The PDK used here is IHP SG13G2 with a modified .lib file: the timing, capacitance and power values were changed, while the .lef, .gds and wire RC files are unchanged. All results below are for the modified .lib, and differ from what the original PDK gives.

===== src/rtl/abro_n.sv =====
// abro_n: N-event ABRO controller with optional strict ordering,
// automatic re-arm and a wrapping completion counter.
module abro_n #(
  parameter int N          = 2,
  parameter int ORDERED    = 0,
  parameter int AUTO_REARM = 0,
  parameter int CNT_W      = 8
) (
  input  logic             clk,
  input  logic             reset,
  input  logic [N-1:0]     ev,
  input  logic             restart,
  output logic             O,
  output logic [N-1:0]     seen,
  output logic [1:0]       state,
  output logic             order_err,
  output logic [CNT_W-1:0] done_cnt
);

  localparam logic [1:0] WAIT = 2'd0;
  localparam logic [1:0] DONE = 2'd1;

  logic [1:0]       state_q, state_n;
  logic [N-1:0]     seen_q, seen_n;
  logic             o_q, o_n;
  logic             err_q, err_n;
  logic [CNT_W-1:0] cnt_q, cnt_n;

  logic [N-1:0]     acc;
  logic [N-1:0]     seen_w;
  logic             bad;
  logic             run;

  always_ff @(posedge clk) begin
    if (reset) begin
      state_q <= WAIT;
      seen_q  <= '0;
      o_q     <= 1'b0;
      err_q   <= 1'b0;
      cnt_q   <= '0;
    end else begin
      state_q <= state_n;
      seen_q  <= seen_n;
      o_q     <= o_n;
      err_q   <= err_n;
      cnt_q   <= cnt_n;
    end
  end

  // seen is a contiguous low mask in ordered mode, so its clear bits
  // are exactly the indices at or above the expected one.
  always_comb begin
    acc = '0;
    bad = 1'b0;
    run = 1'b1;
    if (ORDERED != 0) begin
      for (int i = 0; i < N; i++) begin
        if (!seen_q[i]) begin
          if (run && ev[i]) begin
            acc[i] = 1'b1;
          end else begin
            run = 1'b0;
            if (ev[i]) bad = 1'b1;
          end
        end
      end
    end else begin
      acc = ev;
    end
  end

  assign seen_w = seen_q | acc;

  always_comb begin
    state_n = state_q;
    seen_n  = seen_q;
    o_n     = 1'b0;
    err_n   = err_q;
    cnt_n   = cnt_q;
    if (restart) begin
      state_n = WAIT;
      seen_n  = '0;
      err_n   = 1'b0;
    end else begin
      case (state_q)
        WAIT: begin
          seen_n = seen_w;
          err_n  = err_q | bad;
          if (&seen_w) begin
            state_n = DONE;
            o_n     = 1'b1;
            cnt_n   = cnt_q + 1'b1;
          end
        end
        DONE: begin
          if (AUTO_REARM != 0 && ev == '0) begin
            state_n = WAIT;
            seen_n  = '0;
            err_n   = 1'b0;
          end
        end
        default: begin
          state_n = WAIT;
          seen_n  = '0;
          err_n   = 1'b0;
        end
      endcase
    end
  end

  always_comb begin
    O         = o_q;
    seen      = seen_q;
    state     = state_q;
    order_err = err_q;
    done_cnt  = cnt_q;
  end

endmodule


===== config.mk =====
export PLATFORM = ihp-sg13g2
export DESIGN_NAME = abro_n
export DESIGN_NICKNAME = d
export VERILOG_FILES = /design/src/rtl/abro_n.sv
export SDC_FILE = /design/constraint.sdc
export NUM_CORES = 1
export LEC_CHECK = 0
export BUFFER_PORTS_ARGS = -buffer_cell sg13g2_buf_2
export CAP_MARGIN = 20
export CORE_AREA = 35 35 98 101
export DETAILED_ROUTE_END_ITERATION = 8
export DIE_AREA = 0 0 133 136
export LIB_FILES = /design/modified/sg13g2_stdcell_typ_1p20V_25C.lib
export PLACE_DENSITY = 0.48
export SYNTH_ARGS = -nofsm -noshare
export SYNTH_HDL_FRONTEND = slang
export SYNTH_SLANG_ARGS = --single-unit

===== constraint.sdc =====
create_clock -name clk -period 1 [get_ports clk]
set_input_delay 0.05 -clock clk [delete_from_list [all_inputs] [get_ports clk]]
set_output_delay 0.05 -clock clk [all_outputs]
set_load 0.02 [all_outputs]

===== ihp-sg13g2_excerpts/config.mk =====
# Some lines of ihp-sg13g2/config.mk
# The design's config.mk overrides what is set with ?=.
export DONT_USE_CELLS += \
sg13g2_lgcp_1 \
sg13g2_sighold \
sg13g2_slgcp_1 \
sg13g2_dfrbp_2
export IO_PLACER_V ?= Metal2
export IO_PLACER_H ?= Metal3
export CORE_MARGIN ?= 17.5
export PLACE_DENSITY ?= 0.65
export MIN_ROUTING_LAYER    ?= Metal2
export MAX_ROUTING_LAYER    ?= Metal5

===== ihp-sg13g2_excerpts/tech.lef =====
# Some lines of ihp-sg13g2/lef/sg13g2_tech.lef
LAYER Metal1
  TYPE ROUTING ;
  DIRECTION HORIZONTAL ;
  PITCH 0.42 ;
  WIDTH 0.16 ;
END Metal1
LAYER Metal2
  TYPE ROUTING ;
  DIRECTION VERTICAL ;
  PITCH 0.48 ;
  WIDTH 0.20 ;
END Metal2
LAYER Metal3
  TYPE ROUTING ;
  DIRECTION HORIZONTAL ;
  PITCH 0.42 ;
  WIDTH 0.20 ;
END Metal3
LAYER Metal4
  TYPE ROUTING ;
  DIRECTION VERTICAL ;
  PITCH 0.48 ;
  WIDTH 0.20 ;
END Metal4
LAYER Metal5
  TYPE ROUTING ;
  DIRECTION HORIZONTAL ;
  PITCH 0.42 ;
  WIDTH 0.20 ;
END Metal5
# Some lines of ihp-sg13g2/lef/sg13g2_stdcell.lef
SITE CoreSite
  CLASS CORE ;
  SIZE 0.48 BY 3.78 ;
END CoreSite

===== ihp-sg13g2_excerpts/setRC.tcl =====
# Some lines of ihp-sg13g2/setRC.tcl
# kohm/um and pF/um, for estimates until the routed wires are extracted.
set_layer_rc -layer Metal2 -resistance 2.53519E-03 -capacitance 1.69121E-04
set_layer_rc -layer Metal3 -resistance 1.54329E-03 -capacitance 1.82832E-04
set_layer_rc -layer Metal4 -resistance 6.31424E-04 -capacitance 1.66454E-04
set_layer_rc -layer Metal5 -resistance 6.84051E-04 -capacitance 8.57431E-05
set_wire_rc -signal -resistance 2.07259E-03 -capacitance 1.73072E-04
set_wire_rc -clock -resistance 2.48603E-03 -capacitance 1.44812E-04

===== ihp-sg13g2_excerpts/modified/cells.lib =====
/* Modified .lib (not the original IHP SG13G2 values) */
/* An excerpt, not the whole library; the values are the modified ones that the flow read. Cells:
   for some kinds of gate, the type with the most instances after synthesis of the first run. It
   also covers part of the worst setup path after layout of the first run. Delay tables are given
   for some arcs of that path, cut to the rows and columns near its slews and loads. Of an arc's
   conditions, only those that set its delay on the path are kept. The other tables are samples, cut
   to their first index points. Other cells, attributes and tables are omitted. */
/* /design/modified/sg13g2_stdcell_typ_1p20V_25C.lib (modified) */
library (sg13g2_stdcell_typ_1p20V_25C) {
  delay_model : table_lookup;
  capacitive_load_unit (1,pf);
  leakage_power_unit : "1pW";
  time_unit : "1ns";
  voltage_unit : "1V";
  input_threshold_pct_fall : 50;
  input_threshold_pct_rise : 50;
  nom_voltage : 1.2;
  output_threshold_pct_fall : 50;
  output_threshold_pct_rise : 50;
  slew_lower_threshold_pct_fall : 20;
  slew_lower_threshold_pct_rise : 20;
  slew_upper_threshold_pct_fall : 80;
  slew_upper_threshold_pct_rise : 80;
  power_lut_template (POWER_7x7ds1) {
    variable_1 : input_transition_time;
    variable_2 : total_output_net_capacitance;
  }
  lu_table_template (TIMING_DELAY_7x7ds1) {
    variable_1 : input_net_transition;
    variable_2 : total_output_net_capacitance;
  }
  power_lut_template (passive_POWER_7x1ds1) {
    variable_1 : input_transition_time;
  }
  cell (sg13g2_a21oi_1) {
    area : 9.072;
    cell_leakage_power : 170.571;
    pin (Y) {
      direction : "output";
      function : "!((A1*A2)+B1)";
      timing () {
        related_pin : "A1";
        timing_sense : negative_unate;
        timing_type : combinational;
        cell_rise (TIMING_DELAY_7x7ds1) {
          index_1 ("0.0186, 0.0966, 0.174");
          index_2 ("0.001, 0.0234, 0.039");
          values ( \
            "0.0436265, 0.166194, 0.249924", \
            "0.0675625, 0.196381, 0.280506", \
            "0.080665, 0.22176, 0.306956" \
          );
        }
      }
      internal_power () {
        related_pin : "B1";
        rise_power (POWER_7x7ds1) {
          index_1 ("0.0186, 0.0966");
          index_2 ("0.001, 0.0234, 0.039");
          values ( \
            "0.00231502, 0.00277691, 0.0027343", \
            "0.00225366, 0.00252001, 0.00256959" \
          );
        }
      }
    }
    pin (A1) {
      direction : "input";
      capacitance : 0.00277281;
      rise_capacitance : 0.00274705;
      fall_capacitance : 0.00279857;
    }
    pin (A2) {
      direction : "input";
      capacitance : 0.00280553;
      rise_capacitance : 0.00284815;
      fall_capacitance : 0.00276291;
    }
    pin (B1) {
      direction : "input";
      capacitance : 0.00264803;
      rise_capacitance : 0.0027129;
      fall_capacitance : 0.00258317;
    }
  }
  cell (sg13g2_and2_1) {
    area : 9.072;
    cell_leakage_power : 288.981;
    pin (X) {
      direction : "output";
      function : "(A*B)";
      timing () {
        related_pin : "A";
        timing_sense : positive_unate;
        timing_type : combinational;
        cell_rise (TIMING_DELAY_7x7ds1) {
          index_1 ("0.0186, 0.0966");
          index_2 ("0.001, 0.0234");
          values ( \
            "0.0967943, 0.19722", \
            "0.143791, 0.245638" \
          );
        }
      }
    }
    pin (A) {
      direction : "input";
      capacitance : 0.00226288;
      rise_capacitance : 0.00226449;
      fall_capacitance : 0.00226126;
    }
    pin (B) {
      direction : "input";
      capacitance : 0.00225715;
      rise_capacitance : 0.00230465;
      fall_capacitance : 0.00220964;
    }
  }
  cell (sg13g2_buf_1) {
    area : 7.2576;
    cell_leakage_power : 164.372;
    pin (X) {
      direction : "output";
      function : "A";
      timing () {
        related_pin : "A";
        timing_sense : positive_unate;
        timing_type : combinational;
        cell_rise (TIMING_DELAY_7x7ds1) {
          index_1 ("0.0186, 0.0966, 0.174");
          index_2 ("0.001, 0.0234, 0.039");
          values ( \
            "0.0457248, 0.10609, 0.14618", \
            "0.0763364, 0.13729, 0.177445", \
            "0.095485, 0.157117, 0.197196" \
          );
        }
      }
    }
    pin (A) {
      direction : "input";
      capacitance : 0.00217285;
      rise_capacitance : 0.00220102;
      fall_capacitance : 0.00214469;
    }
  }
  cell (sg13g2_dfrbpq_1) {
    area : 48.9888;
    cell_leakage_power : 678.986;
    pin (Q) {
      direction : "output";
      function : "IQ";
      timing () {
        related_pin : "CLK";
        timing_sense : non_unate;
        timing_type : rising_edge;
        cell_rise (TIMING_DELAY_7x7ds1) {
          index_1 ("0.0186, 0.0966");
          index_2 ("0.0234, 0.039");
          values ( \
            "0.190538, 0.22779", \
            "0.223344, 0.260695" \
          );
        }
      }
    }
    pin (CLK) {
      direction : "input";
      capacitance : 0.00268659;
      rise_capacitance : 0.00288027;
      fall_capacitance : 0.00246063;
      internal_power () {
        rise_power (passive_POWER_7x1ds1) {
          index_1 ("0.0186, 0.0966, 0.174");
          values ( \
            "0.00806416, 0.00778216, 0.00780144" \
          );
        }
      }
    }
    pin (D) {
      direction : "input";
      capacitance : 0.00137703;
      rise_capacitance : 0.00136724;
      fall_capacitance : 0.00138683;
    }
    pin (RESET_B) {
      direction : "input";
      capacitance : 0.00493406;
      rise_capacitance : 0.00494369;
      fall_capacitance : 0.00492603;
    }
    ff (IQ,IQN) {
      clear : "RESET_B'";
      clocked_on : "CLK";
      next_state : "D";
    }
  }
  cell (sg13g2_inv_1) {
    area : 5.4432;
    cell_leakage_power : 66.1534;
    pin (Y) {
      direction : "output";
      function : "!(A)";
      timing () {
        related_pin : "A";
        timing_sense : negative_unate;
        timing_type : combinational;
        cell_rise (TIMING_DELAY_7x7ds1) {
          index_1 ("0.0186, 0.0966, 0.174");
          index_2 ("0.001, 0.0234");
          values ( \
            "0.0189195, 0.0781051", \
            "0.0366467, 0.117189", \
            "0.0455026, 0.148148" \
          );
        }
      }
    }
    pin (A) {
      direction : "input";
      capacitance : 0.00358431;
      rise_capacitance : 0.003649;
      fall_capacitance : 0.00351964;
    }
  }
  cell (sg13g2_mux2_1) {
    area : 18.144;
    cell_leakage_power : 354.728;
    pin (X) {
      direction : "output";
      function : "(!S*A0)+(S*A1)";
      timing () {
        related_pin : "S";
        timing_sense : negative_unate;
        timing_type : combinational;
        when : "(A0 * !A1)";
        cell_fall (TIMING_DELAY_7x7ds1) {
          index_1 ("0.0186, 0.0966, 0.174, 0.3294");
          index_2 ("0.001, 0.0234");
          values ( \
            "0.128905, 0.190356", \
            "0.159953, 0.221337", \
            "0.179737, 0.241012", \
            "0.208117, 0.26948" \
          );
        }
      }
    }
    pin (A0) {
      direction : "input";
      capacitance : 0.0035313;
      rise_capacitance : 0.00358522;
      fall_capacitance : 0.00347736;
    }
    pin (A1) {
      direction : "input";
      capacitance : 0.00366345;
      rise_capacitance : 0.00371716;
      fall_capacitance : 0.00360975;
    }
    pin (S) {
      direction : "input";
      capacitance : 0.00641389;
      rise_capacitance : 0.00647267;
      fall_capacitance : 0.00635512;
    }
  }
  cell (sg13g2_nand4_1) {
    area : 10.8864;
    cell_leakage_power : 205.121;
    pin (Y) {
      direction : "output";
      function : "!(A*B*C*D)";
      timing () {
        related_pin : "A";
        timing_sense : negative_unate;
        timing_type : combinational;
        cell_fall (TIMING_DELAY_7x7ds1) {
          index_1 ("0.0966, 0.174");
          index_2 ("0.001, 0.0234, 0.039");
          values ( \
            "0.109102, 0.353046, 0.514129", \
            "0.133231, 0.396596, 0.558693" \
          );
        }
      }
    }
    pin (A) {
      direction : "input";
      capacitance : 0.00267006;
      rise_capacitance : 0.0026993;
      fall_capacitance : 0.00264081;
    }
    pin (B) {
      direction : "input";
      capacitance : 0.00279962;
      rise_capacitance : 0.00288949;
      fall_capacitance : 0.00270973;
    }
    pin (C) {
      direction : "input";
      capacitance : 0.00281704;
      rise_capacitance : 0.00291873;
      fall_capacitance : 0.00271534;
    }
    pin (D) {
      direction : "input";
      capacitance : 0.00278939;
      rise_capacitance : 0.00290278;
      fall_capacitance : 0.002676;
    }
  }
  cell (sg13g2_nor2_1) {
    area : 7.2576;
    cell_leakage_power : 92.0451;
    pin (Y) {
      direction : "output";
      function : "!(A+B)";
    }
    pin (A) {
      direction : "input";
      capacitance : 0.00276702;
      rise_capacitance : 0.00274108;
      fall_capacitance : 0.00279295;
    }
    pin (B) {
      direction : "input";
      capacitance : 0.00265634;
      rise_capacitance : 0.00272342;
      fall_capacitance : 0.00258926;
    }
  }
  cell (sg13g2_nor3_2) {
    area : 16.3296;
    pin (Y) {
      direction : "output";
      function : "!(A+B+C)";
      timing () {
        related_pin : "B";
        timing_sense : negative_unate;
        timing_type : combinational;
        cell_rise (TIMING_DELAY_7x7ds1) {
          index_1 ("0.0966, 0.174, 0.3294");
          index_2 ("0.001, 0.0468");
          values ( \
            "0.119586, 0.399974", \
            "0.139099, 0.435065", \
            "0.163235, 0.502066" \
          );
        }
      }
    }
    pin (A) {
      direction : "input";
      capacitance : 0.00524132;
      rise_capacitance : 0.00518146;
      fall_capacitance : 0.00530118;
    }
    pin (B) {
      direction : "input";
      capacitance : 0.00523414;
      rise_capacitance : 0.00523264;
      fall_capacitance : 0.00523563;
    }
    pin (C) {
      direction : "input";
      capacitance : 0.00507038;
      rise_capacitance : 0.00522627;
      fall_capacitance : 0.00491449;
    }
  }
  cell (sg13g2_o21ai_1) {
    area : 9.072;
    cell_leakage_power : 252.014;
    pin (Y) {
      direction : "output";
      function : "!((A1+A2)*B1)";
      timing () {
        related_pin : "A1";
        timing_sense : negative_unate;
        timing_type : combinational;
        cell_rise (TIMING_DELAY_7x7ds1) {
          index_1 ("0.0186, 0.0966");
          index_2 ("0.001, 0.0234, 0.039");
          values ( \
            "0.098257, 0.328732, 0.486546", \
            "0.140162, 0.376367, 0.534598" \
          );
        }
      }
    }
    pin (A1) {
      direction : "input";
      capacitance : 0.00289953;
      rise_capacitance : 0.00297919;
      fall_capacitance : 0.00281987;
    }
    pin (A2) {
      direction : "input";
      capacitance : 0.00287292;
      rise_capacitance : 0.00303368;
      fall_capacitance : 0.00271215;
    }
    pin (B1) {
      direction : "input";
      capacitance : 0.00276028;
      rise_capacitance : 0.00283767;
      fall_capacitance : 0.00268289;
    }
  }
  cell (sg13g2_or3_2) {
    area : 14.5152;
    cell_leakage_power : 240.243;
    pin (X) {
      direction : "output";
      function : "(A+B+C)";
      timing () {
        related_pin : "A";
        timing_sense : positive_unate;
        timing_type : combinational;
        cell_rise (TIMING_DELAY_7x7ds1) {
          index_1 ("0.0186, 0.0966, 0.174");
          index_2 ("0.001, 0.0468, 0.078");
          values ( \
            "0.0759581, 0.151089, 0.195894", \
            "0.12061, 0.196461, 0.241137", \
            "0.152601, 0.230521, 0.275067" \
          );
        }
      }
      internal_power () {
        related_pin : "C";
        rise_power (POWER_7x7ds1) {
          index_1 ("0.0186, 0.0966, 0.174");
          index_2 ("0.001, 0.0468");
          values ( \
            "0.0103907, 0.0114011", \
            "0.0101805, 0.0108746", \
            "0.0101687, 0.0106572" \
          );
        }
      }
    }
    pin (A) {
      direction : "input";
      capacitance : 0.00274083;
      rise_capacitance : 0.00274962;
      fall_capacitance : 0.00273203;
    }
    pin (B) {
      direction : "input";
      capacitance : 0.00267283;
      rise_capacitance : 0.00270971;
      fall_capacitance : 0.00263595;
    }
    pin (C) {
      direction : "input";
      capacitance : 0.00254051;
      rise_capacitance : 0.0026447;
      fall_capacitance : 0.00243633;
    }
  }
  cell (sg13g2_tiehi) {
    area : 7.2576;
    cell_leakage_power : 58.6468;
    pin (L_HI) {
      direction : "output";
      function : "1";
    }
  }
  cell (sg13g2_xor2_1) {
    area : 14.5152;
    cell_leakage_power : 231.021;
    pin (X) {
      direction : "output";
      function : "(A^B)";
      timing () {
        related_pin : "A";
        timing_sense : non_unate;
        timing_type : combinational;
        cell_rise (TIMING_DELAY_7x7ds1) {
          index_1 ("0.0186, 0.0966, 0.174");
          index_2 ("0.001, 0.0234");
          values ( \
            "0.0552026, 0.179227", \
            "0.0820992, 0.210341", \
            "0.098559, 0.236532" \
          );
        }
      }
    }
    pin (A) {
      direction : "input";
      capacitance : 0.00511329;
      rise_capacitance : 0.00517415;
      fall_capacitance : 0.00505242;
    }
    pin (B) {
      direction : "input";
      capacitance : 0.00457069;
      rise_capacitance : 0.00464293;
      fall_capacitance : 0.00449846;
    }
  }
}

(results with the modified .lib)
Cells and area after synthesis of the first run, for the excerpt's cell types
instances and area
  cell              count  total area (µm²)
  dfrbpq_1          12     587.9
  a21oi_1           7      63.5
  nor2_1            5      36.3
  or3_2             4      58.1
  o21ai_1           4      36.3
  nand4_1           3      32.7
  buf_1             3      21.8
  inv_1             3      16.3
  xor2_1            2      29.0
  mux2_1            1      18.1
  nor3_2            1      16.3
  and2_1            1      9.1
  tiehi             1      7.3
  other types (10)  13     127.0
  all cells         60     1059.6

Worst setup path after layout of the first run, arc by arc
Extracted parasitics: loads include the wires, and delays are computed at the effective capacitance, not at the whole load.

start of the path
  path kind = reg-to-reg
  launch clock arrival = 0.1482 ns

arcs
  cell      arc       edges         wire delay to the input (ns)  slew at the input (ns)  fanout  output load (pF)  arc delay (ns)
  dfrbpq_1  CLK -> Q  rise -> rise  0.0000                        0.0592                  6       0.0268            0.2154
  nand4_1   A -> Y    rise -> fall  0.0005                        0.0985                  3       0.0149            0.2613
  nor3_2    B -> Y    fall -> rise  0.0002                        0.2566                  1       0.0072            0.1951
  mux2_1    S -> X    rise -> fall  0.0000                        0.1422                  1       0.0024            0.1753

at the end point
  arrival time = 0.9960 ns
  data required time = 1.0606 ns
  path slack = 0.0646 ns

(results with the modified .lib)
==> metrics.yaml, run 1 <==
synthesis:
  synth.top_cell.area_share_pct: 55.5
  synthTopCellsByCount: "dfrbpq_1 (12), a21oi_1 (7), nor2_1 (5)"
  synth-seq-area-share_pct: 55.5
  syn_area_per_cell_sq_um: 17.7
  synth_most_common_cell: "dfrbpq_1"
  netlist.top_cell.by_area: "dfrbpq_1"
  synth.distinct_cells: 23
  netlist_top_cells_area: "dfrbpq_1 (55%), a21oi_1 (6.0%), or3_2 (5.5%), nor2_1 (3.4%), o21ai_1 (3.4%)"
  ys_ff_latch: 12
  ys.flop_type: "dfrbpq_1"
  netlist_instances: 60
  ys_warn_count: 1
  netlist_area_sq_um: 1060
route:
  dr_wl_metal3_mm: 1.27
  firstDrtPassIters: 2
  ant_nets: 0
  vias: 480
  drc: 0
  wl_mm: 2.19
  wl_per_cell_um: 22.4
  dr_wl_metal4_um: 0
  dr.first_iter.drc_count: 4
  drt-metal2-wl_um: 923
  viasPerCell: 4.90
power_and_ir_drop:
  combPwrFrac_pct: 8.6
  ir_drop_v: 0.00219
  clockPowerShare_pct: 22.2
  seq_power_share_pct: 69.2
  p_int_w: 0.000564
  power.leakage_nw: 163
  p_per_area_nw_per_um2: 505
  power.net_switching_w: 0.000135
  power.total_w: 0.000700
  switching_share_pct: 19.4
clock_tree:
  clockRootBuffer: "buf_2"
  cts-buffers-inserted: 3
  insertion_delay_ns: 0.15
  cts_buffer_depth: 2
  hold_buffers: 0
  h-tree-depth: 1
  cts_sinks: 12
  path_clk_slew_ns: 0.06
  cts_tree: "done"
timing:
  finalSetupViolations: 0
  period_minus_slack_ns: 0.935
  max_freq_ghz: 1.07
  tightestPinTransition_ns: 0.257
  fin_skew_ns: 0.00345
  slew_violations: 0
  final.setup.worst_slack_ns: 0.0646
  final-hold-violation-count: 0
  rsz0062_at_grt: "yes"
  drv_fanout: 0
  min_period_over_period_pct: 93.5
  tns_ns: 0
  relSlewSlack_pct: 89.8
cells_and_area:
  syn_to_final_growth_pct: 30.8
  fin_util_pct: 36.5
  antenna_cells_inserted: 0
  fin_nets: 105
  nFillCells: 256
  final_cells: 98
  drive_gt1_share_pct: 30.6
floorplanning:
  die_y_um: 136
  die_w_um: 133
  n_tap_cell: 0
  io_pins: 19
  num_rows: 16
  core_sq_um: 3800
  start_util_pct: 27.9
  die_area_sq_um: 18100
hold_path:
  min_path_type: "input port to flip-flop"
setup_path:
  cp_top_family: "simple AND/OR/NAND/NOR gates"
  max_stage_delay_ns: 0.26
  path_cells: "nand4_1 > nor3_2 > mux2_1"
  start_kind: "flip-flop"
  cp_max_fo: 6
  critPathBufInv: 0
  crit_arrival_ns: 1.00
  crit_type: "flip-flop to flip-flop"
  slowest_stage: "nand4_1"
  required_ns: 1.06
  cp-end-kind: "flip-flop"
placement:
  place_congestion: 0.508
  numPortBuffers: 16
  hpwlAfterDp_mm: 1.86
  dp_slack_ns: 0.0518
  placedCellCount: 93
global_route:
  grt_pass1_vias: 541
  grt_start_max_net_pins: 9
  grt_antenna_before_repair: 0
  grt_first_pass_wirelength_mm: 3.38
  overflow: 0
  grt_usage_pct: 1.78
flow_run:
  drv_cap: 0
status:
  outcome: "completed"
## power by group through the flow
stage / registers [W] / logic (W) / clock network (W)
finish: 0.000484 / 0.0000599 / 0.000155
global route: 0.000484 / 0.0000687 / 0.000181
CTS: 0.000482 / 0.0000597 / 0.000170
detailed placement: 0.000492 / 0.0000593 / 0
global placement: 0.000492 / 0.0000593 / 0
floorplan: 0.000500 / 0.0000258 / 0
## registers in the layout (all words and copies together), names as in the netlist
| signal | count |
|---|---|
| done_cnt | 8 |
| O | 1 |
| state | 1 |
| seen | 2 |
## per-stage QoR
stage	hold WS, ns	cell area (sq um)
2_1_floorplan	0.111	1150
3_3_place_gp	0.206	1340
3_5_place_dp	0.205	1340
4_1_cts	0.0305	1360
5_1_grt	0.0422	1390
6_report	0.0404	1390
## path summary, 6_finish.rpt
check | start | to | slack (ns) | cells after the start
setup / recovery | done_cnt[3] | done_cnt[7] | 0.06 | 3
hold / removal | restart | seen[0] | 0.04 | 2
setup reg to reg | done_cnt[3] | done_cnt[7] | 0.06 | 3
hold reg to reg | seen[0] | seen[0] | 0.28 | 2
## layout make-up
type / count / area (sq um) / share of cell area [%]
clock buffers: 3 / 27.2 / 1.96
repair buffers: 27 / 240 / 17.3
multi-input cells: 39 / 410 / 29.6
tie cells: 14 / 102 / 7.33
flip-flops and latches: 12 / 591 / 42.7
inverters: 3 / 16.3 / 1.18
## cell usage in the layout, fill, tap and decap left out, drive strengths merged, types with 2 or more instances in the layout
cell type	Yosys	final
a21oi	7	7
buf	4	30
dfrbpq	12	12
inv	3	3
nand3	2	2
nand4	3	3
nor2	6	6
nor3	3	3
o21ai	4	4
or2	2	2
or3	4	4
tiehi	1	12
tielo	1	2
xor2	2	2
## logic make-up (layout without fill, tap and decap cells)
| group | after synthesis | count (layout) | synth area share [%] |
|---|---|---|---|
| AOI/OAI and AO/OA | 11 | 11 | 9.42 |
| xor gates and xnor gates | 3 | 3 | 4.11 |
| buffers and inverters | 7 | 33 | 4.97 |
| DFF | 12 | 12 | 55.5 |
| muxes | 1 | 1 | 1.71 |
| other | 2 | 14 | 1.37 |
| and+or+nand+nor | 24 | 24 | 22.9 |
## routing by layer
metal / vias to the layer above / part of all wire, % / track usage [%]
Metal1: 273 / - / -
Metal2: 207 / 42 / 3.14
Metal3: 0 / 58 / 3.85
Metal4: 0 / 0 / 0
Metal5: - / 0 / 0
## what timing repair did
item                                    4_1_cts  5_1_grt
setup buffers                                 0        2
gates resized for setup                       0        3
endpoints found under the setup margin        0        4
No activity file was read; power rests on OpenSTA's default activity.
==> inputs of run 2 (changes only) <==
--- a/config.mk
+++ b/config.mk
@@ -12,6 +12,7 @@
 export DIE_AREA = 0 0 133 136
 export LIB_FILES = /design/modified/sg13g2_stdcell_typ_1p20V_25C.lib
 export PLACE_DENSITY = 0.48
+export SETUP_SLACK_MARGIN = 0.1
 export SYNTH_ARGS = -nofsm -noshare
 export SYNTH_HDL_FRONTEND = slang
 export SYNTH_SLANG_ARGS = --single-unit
(results with the modified .lib)
==> run 2 against run 1 <==
Via count decreased by 1.3%. Combinational power increased by 5.8%. Register-to-register slack about the same. Sequential power about the same. Sequential share of layout area decreased by 0.91 points. Global-route usage about the same. Worst setup slack got worse by 0.012 ns. Non-clock buffer count increased by 3. Fmax decreased by 1.3%. Power increased by 2.0%. Core utilization increased by 0.91 points. Die area unchanged. Critical endpoint unchanged. Largest cell class unchanged.
==> metrics.yaml, run 2 (same netlist as run 1, synthesis figures left out) <==
status:
  outcome: "completed"
timing:
  holdWs_ns: 0.0393  # -0.00110 ns
  rsz0062_at_grt: "yes"
  fin_skew_ns: 0.00725  # +0.00380 ns
  period_minus_slack_ns: 0.948  # +0.0122 ns
  relSlewSlack_pct: 93.8  # +4.0 points
  min_period_over_period_pct: 94.8  # +1.2 points
  slew_violations: 0  # unchanged
  final-hold-violation-count: 0  # unchanged
  finalSetupViolations: 0  # unchanged
  tightestPinTransition_ns: 0.156  # -0.100 ns
  drv_fanout: 0  # unchanged
  max_freq_ghz: 1.06  # -1.3%
cells_and_area:
  largest_reg_flops: 8  # unchanged
  final_cells: 102  # +4.1%
  antenna_cells_inserted: 0  # unchanged
  final_cell_mix: "buf_2 (20), buf_1 (13), tiehi (12), dfrbpq_1 (9), a21oi_1 (5)"
  fin_nets: 108  # +2.9%
  drive_gt1_share_pct: 32.4  # +1.7 points
  syn_to_final_growth_pct: 34.1
  mostFrequentLayoutCell: "buf_2"
  fin_util_pct: 37.4  # +0.91 points
global_route:
  grt_usage_pct: 1.77  # -0.0055 points
  overflow: 0  # unchanged
  grt_start_max_net_pins: 9  # unchanged
  grt_first_pass_wirelength_mm: 3.29  # -2.5%
  grt_antenna_before_repair: 0  # unchanged
  grt_pass1_vias: 522  # -3.5%
setup_path:
  slowest_stage: "nand4_1"
  critPathBufInv: 1  # +1
  cp_max_fo: 8  # +2
  max_stage_delay_ns: 0.18  # -0.08 ns
  start_kind: "flip-flop"
  cp-end-kind: "flip-flop"
  required_ns: 1.06  # about the same
  cp_top_family: "simple AND/OR/NAND/NOR gates"
  crit_arrival_ns: 1.01  # about the same
  crit_type: "flip-flop to flip-flop"
  path_cells: "and2_1 > nand4_1 > buf_4 > nor3_2 > mux2_1"
flow_run:
  drv_cap: 0  # unchanged
power_and_ir_drop:
  power.total_w: 0.000714  # +2.0%
  p_per_area_nw_per_um2: 502  # -0.45%
  ir_drop_v: 0.00154  # -30%
  power.leakage_nw: 158  # -3.5%
hold_path:
  min_path_type: "input port to flip-flop"
floorplanning:
  n_tap_cell: 0  # unchanged
  core_sq_um: 3800  # unchanged
  num_rows: 16  # unchanged
  start_util_pct: 27.9  # unchanged
  io_pins: 19  # unchanged
  die_area_sq_um: 18100  # unchanged
  die_w_um: 133  # unchanged
  die_y_um: 136  # unchanged
clock_tree:
  cts_sinks: 12  # unchanged
  hold_buffers: 0  # unchanged
  insertion_delay_ns: 0.15  # about the same
  clockRootBuffer: "buf_2"
  h-tree-depth: 1  # unchanged
  cts_tree: "done"
  cts_buffer_depth: 2  # unchanged
  path_clk_slew_ns: 0.07  # about the same
  cts-buffers-inserted: 3  # unchanged
route:
  wl_per_cell_um: 22.2  # -0.63%
  dr.first_iter.drc_count: 34  # +30
  dr_wl_metal3_mm: 1.25  # -1.3%
  dr_wl_metal4_um: 22  # +22 um
  drt-metal2-wl_um: 992  # +7.5%
  wl_mm: 2.27  # +3.4%
  firstDrtPassIters: 4  # +2
  drc: 0  # unchanged
  vias: 474  # -1.3%
  ant_nets: 0  # unchanged
  viasPerCell: 4.65  # -5.1%
placement:
  hpwlAfterDp_mm: 1.92  # +3.2%
  placedCellCount: 96  # +3.2%
  place_congestion: 0.508  # about the same
  numPortBuffers: 16  # unchanged
## run 2: changes by cell type in the layout (fill, tap and decap cells not counted), sizes merged
cell  previous run  this run
buf             30        34
## run 2: worst paths after layout
| check | from | end | slack (ns) | cells after the start |
|---|---|---|---|---|
| worst max register to register | done_cnt[0] | done_cnt[7] | 0.05 | 5 |
| worst max-delay path | done_cnt[0] | done_cnt[7] | 0.05 | 5 |
| worst min-delay path | restart | seen[0] | 0.04 | 2 |
| worst min register to register | seen[0] | seen[0] | 0.28 | 2 |
## run 2: timing repair
| action | 4_1_cts | 5_1_grt |
|---|---|---|
| setup buffers | 1 | 1 |
| pin swaps | 2 | 4 |
| endpoints found under the setup margin | 6 | 8 |
| gates resized for setup | 0 | 5 |
## run 2: power by group
part           switching [W]  internal (W)   total, W
Sequential        0.00000289      0.000482   0.000485
Combinational      0.0000395     0.0000239  0.0000634
Clock              0.0000945     0.0000712   0.000166
Total               0.000137      0.000577   0.000714
## run 2: worst reg2reg max path, stage delays in order (launching register included)
cell and delay [ns]:
dfrbpq_2 0.17, and2_1 0.12, nand4_1 0.18, buf_4 0.13, nor3_2 0.11, mux2_1 0.17
## run 2: stage by stage
step | area, sq um | TNS (ns) | setup WS (ns)
3_3_place_gp | 1350 | 0 | 0.0606
2_1_floorplan | 1150 | 0 | 0.0567
6_report | 1420 | 0 | 0.0524
3_5_place_dp | 1350 | 0 | 0.0440
4_1_cts | 1400 | 0 | 0.0498
5_1_grt | 1420 | -0.0692 | -0.0363
## run 2: cell type report
cell class / instances / area (sq um)
multi-input cells: 39 / 419
flip-flops and latches: 12 / 593
clock buffers: 4 / 34.5
fillers: 272 / 2380
repair buffers: 30 / 256
tie cells: 14 / 102
inverters: 3 / 16.3
## run 2: routing by layer
metal   vias up  share of wire, %  global-route usage (%)
Metal1      280                 -                       -
Metal2      191                44                    3.58
Metal3        3                55                    3.50
Metal4        0              0.97                       0
Metal5        -                 0                       0
==> inputs of run 3 (changes only) <==
--- a/config.mk
+++ b/config.mk
@@ -5,6 +5,7 @@
 export SDC_FILE = /design/constraint.sdc
 export NUM_CORES = 1
 export LEC_CHECK = 0
+export ABC_AREA = 1
 export BUFFER_PORTS_ARGS = -buffer_cell sg13g2_buf_2
 export CAP_MARGIN = 20
 export CORE_AREA = 35 35 98 101
@@ -13,6 +14,7 @@
 export LIB_FILES = /design/modified/sg13g2_stdcell_typ_1p20V_25C.lib
 export PLACE_DENSITY = 0.48
 export SETUP_SLACK_MARGIN = 0.1
+export SLEW_MARGIN = 40
 export SYNTH_ARGS = -nofsm -noshare
 export SYNTH_HDL_FRONTEND = slang
 export SYNTH_SLANG_ARGS = --single-unit
(results with the modified .lib)
==> run 3 against run 2 <==
Clock skew is 0.0028 ns lower. Fmax is 2.7% higher. Cell count is 5.9% higher. Global-route usage is 0.12 points lower. Largest cell class unchanged. Sequential share of layout area is 0.24 points higher. Combinational power is 5.8% lower. Clock-buffer cell count stayed put.
==> metrics.yaml, run 3 <==
status:
  outcome: "completed"
hold_path:
  min_path_type: "input port to flip-flop"
  holdPathEnd: "done_cnt[7]"
  worstHoldStart: "reset"
  holdPathStages: 4  # +2
floorplanning:
  die_y_um: 136  # unchanged
  core_sq_um: 3800  # unchanged
  io_pins: 19  # unchanged
  start_util_pct: 27.5  # -0.33 points
  n_tap_cell: 0  # unchanged
  die_w_um: 133  # unchanged
  num_rows: 16  # unchanged
  die_area_sq_um: 18100  # unchanged
clock_tree:
  cts_buffer_depth: 2  # unchanged
  hold_buffers: 0  # unchanged
  cts_tree: "done"
  clockRootBuffer: "buf_2"
  path_clk_slew_ns: 0.07  # about the same
  cts-buffers-inserted: 3  # unchanged
  h-tree-depth: 1  # unchanged
  cts_sinks: 12  # unchanged
  insertion_delay_ns: 0.15  # about the same
power_and_ir_drop:
  power.total_w: 0.000715  # +0.17%
  ir_drop_v: 0.00362  # +140%
  p_per_area_nw_per_um2: 500  # -0.47%
  power.leakage_nw: 158  # +0.39%
timing:
  drv_fanout: 0  # unchanged
  period_minus_slack_ns: 0.922  # -0.0253 ns
  fin_skew_ns: 0.00443  # -0.00281 ns
  finalSetupViolations: 0  # unchanged
  holdWs_ns: 0.0864  # +0.0471 ns
  tightestPinTransition_ns: 0.132  # -0.0241 ns
  rsz0062_at_grt: "yes"
  min_period_over_period_pct: 92.2  # -2.5 points
  relSlewSlack_pct: 94.7  # +0.96 points
  slew_violations: 0  # unchanged
  max_freq_ghz: 1.08  # +2.7%
  final-hold-violation-count: 0  # unchanged
global_route:
  grt_antenna_before_repair: 0  # unchanged
  grt_usage_pct: 1.65  # -0.12 points
  grt_pass1_vias: 511  # -2.1%
  grt_start_max_net_pins: 8  # -1
  grt_first_pass_wirelength_mm: 3.11  # -5.5%
  overflow: 0  # unchanged
setup_path:
  cp_top_family: "simple AND/OR/NAND/NOR gates"
  cp-end-kind: "flip-flop"
  slowest_stage: "dfrbpq_2"
  reg2reg_to: "done_cnt[7]"
  crit_arrival_ns: 0.98  # -0.03 ns
  max_stage_delay_ns: 0.17  # about the same
  reg2reg_from: "done_cnt[0]"
  r2r_setup_slack_ns: 0.08  # +0.03 ns
  crit_type: "flip-flop to flip-flop"
  crit_cells: 8  # +3
  r2r_cells: 8  # +3
  crit_top_cell: "nand2_2"
  path_cells: "nand2_2 > inv_2 > nand2_2 > nor2_2 > nand3_1 > a21oi_1 > nand2_1 > inv_1"
  critPathBufInv: 2  # +1
  cp_max_fo: 3  # -5
  required_ns: 1.06  # about the same
  start_kind: "flip-flop"
placement:
  place_congestion: 0.472  # -7.1%
  numPortBuffers: 16  # unchanged
  hpwlAfterDp_mm: 1.76  # -8.4%
  placed_cell_area_sq_um: 1320  # -2.7%
synthesis:
  synth.top_cell.area_share_pct: 56.2  # +0.67 points
  synth-seq-area-share_pct: 56.2  # +0.67 points
  synth_most_common_cell: "dfrbpq_1"
  netlist_instances: 68  # +13%
  ys_ff_latch: 12  # unchanged
  syn_area_per_cell_sq_um: 15.4  # -13%
  netlist_top_cells_area: "dfrbpq_1 (56%), nor2_1 (6.9%), a21oi_1 (6.1%), nor3_1 (5.2%), inv_1 (4.7%)"
  ys.flop_type: "dfrbpq_1"
  synth.distinct_cells: 19  # -17%
  netlist_area_sq_um: 1050  # -1.2%
  netlist.top_cell.by_area: "dfrbpq_1"
  ys_warn_count: 1  # unchanged
  synthTopCellsByCount: "dfrbpq_1 (12), nor2_1 (10), inv_1 (9)"
route:
  drc: 0  # unchanged
  drt-metal2-wl_mm: 1.11  # +11%
  vias: 465  # -1.9%
  dr_wl_metal4_um: 6  # -73%
  dr_wl_metal3_mm: 1.01  # -19%
  ant_nets: 0  # unchanged
  dr.first_iter.drc_count: 10  # -71%
  viasPerCell: 4.31  # -7.3%
  wl_mm: 2.12  # -6.4%
  wl_per_cell_um: 19.6  # -12%
  firstDrtPassIters: 3  # -1
cells_and_area:
  syn_to_final_growth_pct: 36.6
  nFillCells: 265  # -2.6%
  drive_gt1_share_pct: 43.5  # +11 points
  final_cell_mix: "buf_2 (21), tiehi (12), buf_1 (10)"
  design_area_sq_um: 1430  # +0.64%
  largest_reg_flops: 8  # unchanged
  mostFrequentLayoutCell: "buf_2"
  antenna_cells_inserted: 0  # unchanged
  fin_nets: 114  # +5.6%
flow_run:
  drv_cap: 0  # unchanged
run 3: cell types whose count changed in the layout (fill, tap and decap cells not counted), sizes merged, moves of 2 or more:
cell / before / now
a21oi: 7 / 9
buf: 34 / 31
inv: 3 / 11
nand2: 1 / 6
nand4: 3 / 1
nor2: 6 / 11
nor3: 3 / 6
o21ai: 4 / 2
or3: 4 / 0
xor2: 2 / 0
run 3: timing repair:
action	in CTS	in global routing
setup buffers	1	3
pin swaps	3	8
gates resized for setup	5	9
setup endpoints to repair	4	7
endpoints found under the hold margin	0	0
run 3: logic make-up (layout without fill, tap and decap cells):
logic type / after synthesis / in the layout / synth area share, %
buffers and inverters: 14 / 42 / 8.84
DFF: 12 / 12 / 56.2
and+or+nand+nor: 29 / 29 / 23.1
AOI/OAI and AO/OA: 11 / 11 / 10.6
other: 2 / 14 / 1.39
run 3: worst max path at each step:
stage                startpoint     endpoint  slack (ns)
finish              done_cnt[0]  done_cnt[7]        0.08
global route            seen[1]  done_cnt[7]       -0.03
CTS                 done_cnt[3]  done_cnt[7]        0.05
detailed placement  done_cnt[3]  done_cnt[7]        0.03
global placement    done_cnt[3]  done_cnt[7]        0.04
floorplan               seen[1]  done_cnt[7]        0.04
run 3: power by group:
part / switching (W) / total, W / internal, W
Combinational: 0.0000378 / 0.0000597 / 0.0000219
Sequential: 0.00000458 / 0.000486 / 0.000481
Clock: 0.0000978 / 0.000169 / 0.0000713
run 3: final cells by class:
cell class / instances / area, sq um / area share [%]
tie cells: 14 / 102 / 7.11
inverters: 11 / 67.1 / 4.70
clock buffers: 4 / 34.5 / 2.41
flip-flops and latches: 12 / 601 / 42.0
repair buffers: 27 / 229 / 16.0
multi-input cells: 40 / 397 / 27.8
run 3: metrics by stage:
step	cells	utilization (%)	TNS, ns	worst slack (ns)
floorplan	80	-	0	0.0445
global route	108	37.6	-0.0254	-0.0254
CTS	105	36.2	0	0.0501
detailed placement	100	34.6	0	0.0318
global placement	100	34.6	0	0.0442
finish	108	37.6	0	0.0777
run 3: worst min-delay path, delay by kind of cell:
| kind | cells | cell delay, ns |
|---|---|---|
| AOI/OAI and AO/OA | 1 | 0.03 |
| and+or+nand+nor | 1 | 0.04 |
| buffers and inverters | 2 | 0.10 |
run 3: per-layer routing:
layer / part of all wire (%) / vias up / GRT usage, %
Metal4: 0.28 / 0 / 0
Metal2: 52 / 177 / 3.63
Metal5: 0 / - / 0
Metal3: 48 / 2 / 3.05
Metal1: - / 286 / -
